## config.mk

```make
export PLATFORM = asap7
export DESIGN_NAME = counter_run_scheduler
export DESIGN_NICKNAME = d
export VERILOG_FILES = /design/src/rtl/counter_run_scheduler.sv
export SDC_FILE = /design/constraint.sdc
export NUM_CORES = 1
export LEC_CHECK = 0
export ABC_CLOCK_PERIOD_IN_PS = 230
export BUFFER_PORTS_ARGS = -buffer_cell BUFx2_ASAP7_75t_R
export CAP_MARGIN = 15
export CORE_AREA = 1 1 11.5 11.7
export CORNER = BC
export CTS_BUF_LIST = BUFx4_ASAP7_75t_R BUFx8_ASAP7_75t_R
export DETAILED_ROUTE_END_ITERATION = 16
export DIE_AREA = 0 0 12.5 12.7
export PLACE_DENSITY = 0.63
export SYNTH_ARGS = -nofsm -noshare
export SYNTH_HDL_FRONTEND = slang
export SYNTH_SLANG_ARGS = --single-unit
export TNS_END_PERCENT = 1
```

## constraint.sdc

```tcl
# times in ps, capacitances in fF
create_clock -name clock_i -period 230 [get_ports clock_i]
set_input_delay 11.5 -clock clock_i [delete_from_list [all_inputs] [get_ports clock_i]]
set_output_delay 11.5 -clock clock_i [all_outputs]
set_load 1 [all_outputs]
```

## src/rtl/counter_run_scheduler.sv

```systemverilog
// -----------------------------------------------------------------------------
// counter_run_scheduler
//
// Shares one prescaled 8-bit counter between NUM_REQ requesters. A requester
// raises its req_i bit and holds it; the scheduler picks an owner round-robin,
// clears the counter, writes the prescaler phase, then enables it until the
// counter reaches the owner's target. The owner then gets a 1-cycle done pulse.
// Dropping the request before done aborts the run without a done pulse.
//
// Parameters
//   NUM_REQ        number of requesters (2..8)
//   PHASE_PRELOAD  prescaler phase loaded before each run (< CYCLES_PER_COUNT)
//
// Ports
//   clock_i       in   single clock, posedge
//   reset_i       in   asynchronous active-high reset
//   req_i         in   level requests, one bit per requester
//   target_i      in   packed 8-bit targets, requester k in [8k+7:8k]
//   grant_o       out  one-hot owner of the counter, 0 when idle
//   done_o        out  1-cycle pulse to the owner when the target is reached
//   busy_o        out  high whenever a run is in progress (not IDLE)
//   cnt_reset_o   out  synchronous clear to the counter
//   cnt_enable_o  out  count enable to the counter
//   cnt_write_o   out  phase write strobe to the counter
//   cnt_val_o     out  phase value written with cnt_write_o
//   count_i       in   current count from the counter
// -----------------------------------------------------------------------------
module counter_run_scheduler #(
    parameter int         NUM_REQ       = 4,
    parameter logic [7:0] PHASE_PRELOAD = 8'd0
) (
    input  logic                   clock_i,
    input  logic                   reset_i,
    input  logic [NUM_REQ-1:0]     req_i,
    input  logic [8*NUM_REQ-1:0]   target_i,
    output logic [NUM_REQ-1:0]     grant_o,
    output logic [NUM_REQ-1:0]     done_o,
    output logic                   busy_o,
    output logic                   cnt_reset_o,
    output logic                   cnt_enable_o,
    output logic                   cnt_write_o,
    output logic [7:0]             cnt_val_o,
    input  logic [7:0]             count_i
);

    localparam int IDX_W = (NUM_REQ > 1) ? $clog2(NUM_REQ) : 1;

    typedef enum logic [2:0] {
        S_IDLE,
        S_CLEAR,
        S_PRELOAD,
        S_RUN,
        S_DONE
    } state_t;

    state_t             state_q, state_d;
    logic [IDX_W-1:0]   rr_q, rr_d;
    logic [IDX_W-1:0]   idx_q, idx_d;
    logic [7:0]         tgt_q, tgt_d;

    // Round-robin pick, valid only while IDLE.
    logic               found;
    logic [IDX_W-1:0]   pick;
    logic [7:0]         pick_tgt;

    logic [NUM_REQ-1:0] owner;
    logic               owner_req;
    logic [IDX_W-1:0]   next_rr;

    // Search from the rr pointer upward with wrap; first set bit wins.
    always_comb begin : rr_search
        int cand;
        // NOTE: every combinational output gets a default before any branch;
        // a path that leaves one unassigned would infer a latch.
        cand     = 0;
        found    = 1'b0;
        pick     = '0;
        pick_tgt = '0;
        for (int i = 0; i < NUM_REQ; i++) begin
            cand = int'(rr_q) + i;
            if (cand >= NUM_REQ) begin
                cand = cand - NUM_REQ;
            end
            if (!found && req_i[cand]) begin
                found    = 1'b1;
                pick     = IDX_W'(cand);
                pick_tgt = target_i[8*cand +: 8];
            end
        end
    end

    assign owner     = NUM_REQ'(1) << idx_q;
    assign owner_req = |(req_i & owner);
    assign next_rr   = (idx_q == IDX_W'(NUM_REQ - 1)) ? '0 : idx_q + IDX_W'(1);

    always_comb begin
        state_d      = state_q;
        rr_d         = rr_q;
        idx_d        = idx_q;
        tgt_d        = tgt_q;
        grant_o      = '0;
        done_o       = '0;
        busy_o       = 1'b0;
        cnt_reset_o  = 1'b0;
        cnt_enable_o = 1'b0;
        cnt_write_o  = 1'b0;
        cnt_val_o    = '0;

        case (state_q)
            S_IDLE: begin
                if (found) begin
                    idx_d   = pick;
                    tgt_d   = pick_tgt;
                    state_d = S_CLEAR;
                end
            end

            S_CLEAR: begin
                grant_o     = owner;
                busy_o      = 1'b1;
                cnt_reset_o = 1'b1;
                if (!owner_req) begin
                    rr_d    = next_rr;
                    state_d = S_IDLE;
                end else begin
                    state_d = S_PRELOAD;
                end
            end

            S_PRELOAD: begin
                grant_o      = owner;
                busy_o       = 1'b1;
                cnt_enable_o = 1'b1;
                cnt_write_o  = 1'b1;
                cnt_val_o    = PHASE_PRELOAD;
                if (!owner_req) begin
                    rr_d    = next_rr;
                    state_d = S_IDLE;
                end else begin
                    state_d = S_RUN;
                end
            end

            S_RUN: begin
                grant_o      = owner;
                busy_o       = 1'b1;
                // Combinational so the counter freezes on the very cycle it
                // shows the target and never steps past it.
                cnt_enable_o = (count_i != tgt_q);
                if (!owner_req) begin
                    // A withdrawn request wins over a simultaneous target hit.
                    rr_d    = next_rr;
                    state_d = S_IDLE;
                end else if (count_i == tgt_q) begin
                    state_d = S_DONE;
                end
            end

            S_DONE: begin
                grant_o = owner;
                busy_o  = 1'b1;
                done_o  = owner;
                rr_d    = next_rr;
                state_d = S_IDLE;
            end

            default: begin
                state_d = S_IDLE;
            end
        endcase
    end

    // NOTE: state registers use non-blocking assignments so every flop
    // samples its _d value from before the edge, independent of block order.
    always_ff @(posedge clock_i or posedge reset_i) begin
        if (reset_i) begin
            state_q <= S_IDLE;
            rr_q    <= '0;
            idx_q   <= '0;
            tgt_q   <= '0;
        end else begin
            state_q <= state_d;
            rr_q    <= rr_d;
            idx_q   <= idx_d;
            tgt_q   <= tgt_d;
        end
    end

endmodule

```

# ---- Word level (Yosys, flattened, before mapping)
# Index checks and enable logic that the tools add are counted.
dict set report totals {
  ram_bits 0
  reg_bits 15
  word_cells 93
  mem_bits_ro 0
  output_inout_bits 20
  mem_count 0
  inputBits 46
  latchBits 0
}
dict set report classes {
  n_reduce_logical 14
  addsub 8
  muxes 43
  bitwise_logic 1
  order_cmp 8
  mul 0
  shift 5
  div 0
  n_eq_ne 10
}
# operator count
set ops {}
lappend ops {{less-than comparator 32 x 4 -> 1 bit (second input constant)} 4}
lappend ops {{2-to-1 mux 32 bit} 4}
lappend ops {{variable part select 32 x 32 -> 8 bit} 4}
lappend ops {{2-to-1 mux 8 bit} 4}
lappend ops {{2-to-1 mux 2 bit} 8}
lappend ops {{2-to-1 mux 1 bit} 15}
lappend ops {{case mux 3 bit (4 select lines)} 1}
lappend ops {{subtractor 3 x 3 -> 4 bit (second input constant)} 3}
lappend ops {{greater-or-equal comparator 3 bit (second input constant)} 3}
lappend ops {{2-to-1 mux 3 bit} 3}
lappend ops {{binary-select mux 1 bit (select 2 bit)} 4}
lappend ops {{== test 8 bit} 1}
lappend ops {{2-to-1 mux 4 bit} 2}
lappend ops {{!= test 8 bit} 1}
lappend ops {{OR reduction 4 bit} 2}
lappend ops {{adder 2 x 2 -> 3 bit (second input constant)} 2}
lappend ops {{== test 3 x 2 -> 1 bit (second input constant)} 2}
lappend ops {{AND reduction 2 bit} 3}
lappend ops {{bitwise AND 4 bit} 1}
lappend ops {{!= test 2 bit (second input constant)} 2}
lappend ops {{case mux 2 bit (2 select lines)} 1}
lappend ops {{left shift 1 x 2 -> 4 bit (first input constant)} 1}
lappend ops {{subtractor 2 x 3 -> 4 bit (second input constant)} 1}
lappend ops {{adder 2 x 1 -> 3 bit (second input constant)} 1}
lappend ops {{12 further kinds} 16}

# ---- Longest topological paths before layout
# Gate-level depths: netlist (run 1).
dict set report logic_depth {
  word_depth 17
  depth_mapped 9
}

# ---- Worst setup path after synthesis (run 1)
# No wires, ideal clock.
dict set report synth_path {
  path_type {reg-to-reg}
  from {register rr_q[0]}
  to {register tgt_q[6]}
  arrival_ps 204.9
  t_required_ps 224.1
  setup_slack_ps 19.1
  path_stages_with_launch 8
  synth_period_minus_slack_ps 210.9
  path_cell_list {DFFASRHQNx1 -> BUFx6f -> AND2x4 -> AO22x1 -> AO32x2 -> OA211x2 -> OR5x1 -> OA211x2}
}
dict set report synth_between {
  elab_chain_len 16
  word_cells_on_any_way 46
  cone_classes {add/sub (7); order compare (4); shift (4); mux (24); reduce/logical (7)}
}
# item line
set synth_rtl {}
lappend synth_rtl {{start, declared} 57} ;# logic [IDX_W-1:0] rr_q, rr_d;
lappend synth_rtl {{start signal, assigned} 183} ;# rr_q <= rr_d;
lappend synth_rtl {{parallel branches: the longest is 16 deep, another holds subtractor 3 x 3 -> 4 bit} --}
lappend synth_rtl {{end signal, assigned} 185} ;# tgt_q <= tgt_d;
lappend synth_rtl {{end, declared} 59} ;# logic [7:0] tgt_q, tgt_d;
# Several ways; the timed one is not identified. The select of a mux whose other input is x is not followed.
# A chain may end at the register's enable or synchronous reset.

# ---- Final worst setup path (run 1)
dict set report layout_path {
  from {register rr_q[0]}
  to {register tgt_q[7]}
}
# The elaborated chain is that of the path after synthesis.

==> flow_metrics.env, run 1 <==
export IMPL_p_per_area_nw_per_um2=34820
export IMPL_synth_top_cells_by_count="AO21x1, AND2x2, NAND2x1"
export IMPL_routed_wl_m4_um=78
export IMPL_peakVddDrop_mv=9.309
export IMPL_min_path_type="in2async"
export IMPL_synth_top_area_cell="DFFASRHQNx1"
export IMPL_clockBufferDepth=2
export IMPL_drt_pass1_iterations=4
export IMPL_placed_cell_area_um2=38.48
export IMPL_cts_setup_buffers=0
export IMPL_dieArea_um2=158.8
export IMPL_hpwl_um=596.8
export IMPL_cts_tree="built"
export IMPL_drt_iter0_drc=81
export IMPL_worst_slack_ps=8.809
export IMPL_clockRootBuffer="BUFx4"
export IMPL_ys_types=31
export IMPL_chipHeight_um=12.70
export IMPL_critPathMostFrequentCell="BUFx3"
export IMPL_grt_total_usage_pct=5.553
export IMPL_clk_latency_ps=37
export IMPL_cp_start_kind="register"
export IMPL_grt_first_pass_wirelength_mm=1.178
export IMPL_dp_slack_ps=12.59
export IMPL_setup_viol=0
export IMPL_antenna_left=0
export IMPL_gp_congestion=0.5536
export IMPL_cp_arrival_ps=255
export IMPL_crit_start="rr_q[0]"
export IMPL_synth_warnings=1
export IMPL_slew_headroom_pct=69.84
export IMPL_crit_fanout=9
export IMPL_ys_async_sr_fraction_pct=100.0
export IMPL_cp_slowest_cell="DFFASRHQNx1"
export IMPL_synth_top_area_share_pct=17.57
export IMPL_area_delta_synth_final_pct=20.36
export IMPL_diodes=0
export IMPL_max_cap_violations=0
export IMPL_drt_vias_per_instance=6.413
export IMPL_period_needed_ps=221.2
export IMPL_wirelength_um=736
export IMPL_synth_ff_type="DFFASRHQNx1"
export IMPL_rsz0062_at_grt="false"
export IMPL_fin_nets=412
export IMPL_row_count=39
export IMPL_coreArea_um2=109.7
export IMPL_routed_wl_m3_um=313
export IMPL_start_util_pct=29.49
export IMPL_io_pins=66
export IMPL_fin_crit_sh_pct=96.17
export IMPL_cp_cell_sequence="BUFx3 > AND2x4 > AO22x1 > AO32x2 > BUFx3 > OA211x2 > OR3x1 > OA21x2"
export IMPL_grt_max_degree=36
export IMPL_status="completed"
export IMPL_r2r_start="rr_q[0]"
export IMPL_post_synth_cell_area_avg_um2=0.1079
export IMPL_crit_type="reg2reg"
export IMPL_clock_sinks=15
export IMPL_htreeDepth=1
export IMPL_max_stage_delay_ps=43
export IMPL_highest_layer="M5"
export IMPL_utilization_pct=35.50
export IMPL_remaining_drc_errors=0
export IMPL_cpLargestDelayFamily="compound AO/OA/AOI/OAI gates"
export IMPL_crit_required_ps=264
export IMPL_finalClockSkew_ps=1.679
export IMPL_ys_seq_area_share_pct=17.57
export IMPL_hold_violations=0
export IMPL_wl_m2_um=320
export IMPL_ys_ff_latch=15
export IMPL_synth_area_leaders="DFFASRHQNx1, AO21x1, AND2x2"
export IMPL_wl_per_cell_um=1.661
export IMPL_first_global_vias=2583
export IMPL_max_freq_mhz=4521
export IMPL_gr_total_overflow=0
export IMPL_slew_violations=0
export IMPL_yosysMostFrequentCell="AO21x1"
export IMPL_tns_ps=0
export IMPL_finalInstanceArea_um2=38.96
export IMPL_postSynthCellCount=300
export IMPL_cp_end_kind="register"
export IMPL_netlist_area_um2=32.37
export IMPL_path_buf_inv=2
export IMPL_clk_pin_slew_ps=14
export IMPL_cts_buffers=3
export IMPL_worst_hold_slack_ps=5.702
export IMPL_worst_pin_slew_ps=96.52
export IMPL_die_width_um=12.50
export IMPL_vias=2841
export IMPL_port_buffers=57
export IMPL_drive_gt1_share_pct=45.21
export IMPL_total_leakage_power_nw=23.24
[registers in the layout (all words and copies together), names as in the netlist]
register	count
state_q	3
idx_q	2
tgt_q	8
rr_q	2
[power breakdown]
| part | switching, mW | internal [mW] | leakage, nW |
|---|---|---|---|
| combinational | 0.485 | 0.572 | 21.2 |
| clock | 0.0314 | 0.0414 | 0.304 |
| sequential | 0.0539 | 0.172 | 1.76 |
[worst min-delay path, stage by stage]
cell	delay [ps]
BUFx2	10
BUFx2	12
INVx1	35
[what timing repair did]
action,in CTS,in global routing
hold buffers,1,0
endpoints found under the hold margin,15,0
gates resized for setup,0,0
[routing by layer]
layer,vias to the layer above,global-route usage (%)
M4,26,1.796
M6,0,0
M2,1511,14.69
M5,0,1.649
M3,153,9.339
M7,-,0
M1,1151,-
[cells by family after synthesis]
| group | after synthesis | share of synthesized area, % |
|---|---|---|
| other | 2 | 0.2703 |
| DFF | 15 | 17.57 |
| xor gates and xnor gates | 10 | 4.955 |
| and+or+nand+nor | 118 | 32.70 |
| buffers and inverters | 47 | 9.775 |
| AOI/OAI and AO/OA | 108 | 34.73 |
[layout by cell type (no fill, tap or decap)]
master,instances
BUFx3,10
BUFx4,4
AOI211x1,1
NOR2x1,8
OR4x1,3
AO33x2,1
XOR2x2,1
AO22x1,9
AO221x1,2
AND2x4,1
TIELOx1,8
TIEHIx1,15
AOI21x1,9
BUFx6f,2
INVx1,16
XNOR2x2,9
INVx2,1
NAND3x1,1
AO32x1,2
AND3x1,16
OR3x1,12
OA21x2,13
DFFASRHQNx1,15
OR5x1,3
OA211x2,19
NAND2x1,29
AND2x2,44
AO32x2,1
BUFx2,58
AO21x1,50
OAI21x1,1
OR2x2,1
[layout make-up]
| class | count | area (um^2) |
|---|---|---|
| sequential | 15 | 5.686 |
| tap | 78 | 2.274 |
| multi-input combinational | 236 | 23.43 |
| tie | 23 | 1.006 |
| timing repair buffer | 70 | 5.395 |
| inverter | 17 | 0.7582 |
| clock buffer | 4 | 0.4082 |
| fill | 606 | 70.79 |
[metrics by stage]
| stage | total power, mW | std cells |
|---|---|---|
| finish | 1.357 | 443 |
| floorplan | 1.165 | 321 |
| CTS | 1.363 | 443 |
| global route | 1.417 | 443 |
| global placement | 1.278 | 438 |
| detailed placement | 1.289 | 438 |
[path summary, 6_finish.rpt]
path | end | slack (ps) | cells after the start
max in group asynchronous | state_q[1] | 207 | 3
worst min-delay path | tgt_q[0] | 6 | 3
worst max-delay path | tgt_q[7] | 9 | 8
min in group clock_i | idx_q[1] | 14 | 3
worst max register to register | tgt_q[7] | 9 | 8
worst min register to register | tgt_q[0] | 51 | 2
Power figures use the tool's default switching activity.
==> run 2: changes to the inputs <==
- PLACE_DENSITY: 0.63 -> not set
==> flow_metrics.env, run 2 (same netlist as run 1, synthesis figures left out) <==
export IMPL_status="completed"
export IMPL_r2r_start="rr_q[0]"
export IMPL_area_delta_synth_final_pct=20.45
export IMPL_layout_commonest_cell="BUFx2"
export IMPL_die_width_um=12.50
export IMPL_htreeDepth=1
export IMPL_chipHeight_um=12.70
export IMPL_dp_cells=437
export IMPL_grt_total_usage_pct=5.926
export IMPL_total_leakage_power_nw=23.32
export IMPL_cp_end_kind="register"
export IMPL_slew_violations=0
export IMPL_crit_fanout=9
export IMPL_wirelength_um=764
export IMPL_remaining_drc_errors=0
export IMPL_setup_viol=0
export IMPL_crit_required_ps=263
export IMPL_hold_buffers=1
export IMPL_max_cap_violations=0
export IMPL_worst_pin_slew_ps=97.82
export IMPL_cts_buffers=3
export IMPL_cp_start_kind="register"
export IMPL_largest_reg_flops=8
export IMPL_p_comb_share_pct=77.5
export IMPL_diodes=0
export IMPL_drive_gt1_share_pct=45.05
export IMPL_first_global_vias=2659
export IMPL_start_util_pct=29.49
export IMPL_pwr_share_clk_pct=5.5
export IMPL_crit_type="reg2reg"
export IMPL_hpwl_um=613
export IMPL_layoutNonFillerInstCount=442
export IMPL_slew_headroom_pct=69.43
export IMPL_min_path_type="in2async"
export IMPL_internal_power_mw=0.7885
export IMPL_worst_hold_slack_ps=6.693
export IMPL_cts_resized_gates=0
export IMPL_hold_violations=0
export IMPL_row_count=39
export IMPL_switching_share_pct=42.16
export IMPL_io_pins=66
export IMPL_clockRootBuffer="BUFx4"
export IMPL_crit_start="rr_q[0]"
export IMPL_clk_pin_slew_ps=14
export IMPL_peakVddDrop_mv=10.51
export IMPL_cts_setup_buffers=0
export IMPL_rsz0062_at_grt="false"
export IMPL_grt_max_degree=36
export IMPL_gr_total_overflow=0
export IMPL_port_buffers=57
export IMPL_finalClockSkew_ps=1.499
export IMPL_r2r_end="tgt_q[6]"
export IMPL_clockBufferDepth=2
export IMPL_rrSetupSlack_ps=8
export IMPL_coreArea_um2=109.7
export IMPL_tns_ps=0
export IMPL_drt_pass1_iterations=4
export IMPL_top_regs="tgt_q (8), state_q (3)"
export IMPL_grt_first_pass_wirelength_mm=1.250
export IMPL_gp_congestion=0.5338
export IMPL_p_per_area_nw_per_um2=34970
export IMPL_max_freq_mhz=4513
export IMPL_dieArea_um2=158.8
export IMPL_final_cell_mix="BUFx2, AO21x1, AND2x2, NAND2x1, OA211x2"
export IMPL_regMostFlops="tgt_q"
export IMPL_antenna_left=0
export IMPL_vias=2811
export IMPL_totalPowerFinal_mw=1.363
export IMPL_fin_nets=411
export IMPL_n_fill_cell=582
export IMPL_switchingPower_mw=0.5748
export IMPL_r2r_cells=7
export IMPL_wl_per_cell_um=1.729
export IMPL_clock_sinks=15
export IMPL_drt_iter0_drc=39
export IMPL_cp_arrival_ps=255
export IMPL_cts_tree="built"
export IMPL_period_needed_ps=221.6
export IMPL_drt_vias_per_instance=6.360
export IMPL_fin_crit_sh_pct=96.33
export IMPL_clk_latency_ps=37
export IMPL_seq_power_share_pct=17.0
-- run 2: worst max-delay path by stage --
stage | endpoint | slack (ps) | depth (start not counted)
global route | tgt_q[6] | 3 | 7
detailed placement | tgt_q[6] | 12 | 7
global placement | tgt_q[6] | 14 | 7
finish | tgt_q[6] | 8 | 7
CTS | tgt_q[6] | 8 | 7
floorplan | tgt_q[6] | 19 | 7
-- run 2: critical path, stage by stage (launching register included) --
cell and delay, ps:
DFFASRHQNx1 44, BUFx3 24, AND2x4 20, AO22x1 18, AO32x2 27, OA211x2 27, OR5x1 30, OA211x2 26
-- run 2: layer usage --
layer	wire length, um	GRT usage [%]	up-vias
M6	0	0	0
M4	86	2.052	27
M1	-	-	1149
M2	326	15.38	1476
M3	331	10.31	159
M5	19	1.494	0
M7	0	0	-
-- run 2: power groups by stage --
stage	registers [mW]	logic (mW)	clock network (mW)
final	0.232	1.06	0.0748
after global routing	0.238	1.11	0.0786
after CTS	0.233	1.06	0.0766
after detailed placement	0.235	1.06	0
after global placement	0.234	1.05	0
after floorplan	0.211	0.953	0
-- run 2: final cells by class --
class | instances | area, um^2 | area share (%)
clock buffers | 4 | 0.4082 | 1.047
inverters | 17 | 0.7582 | 1.945
multi-input cells | 236 | 23.43 | 60.10
flip-flops and latches | 15 | 5.686 | 14.58
well taps | 78 | 2.274 | 5.834
tie cells | 23 | 1.006 | 2.580
repair buffers | 69 | 5.424 | 13.91
-- run 2: through the flow --
stage | area, um^2 | util, % | setup WS [ps]
floorplan | 33.29 | - | 19.11
global placement | 38.51 | 35.09 | 14.47
detailed placement | 38.51 | 35.09 | 11.98
CTS | 38.99 | 35.53 | 8.309
global route | 38.99 | 35.53 | 3.289
finish | 38.99 | 35.53 | 8.433
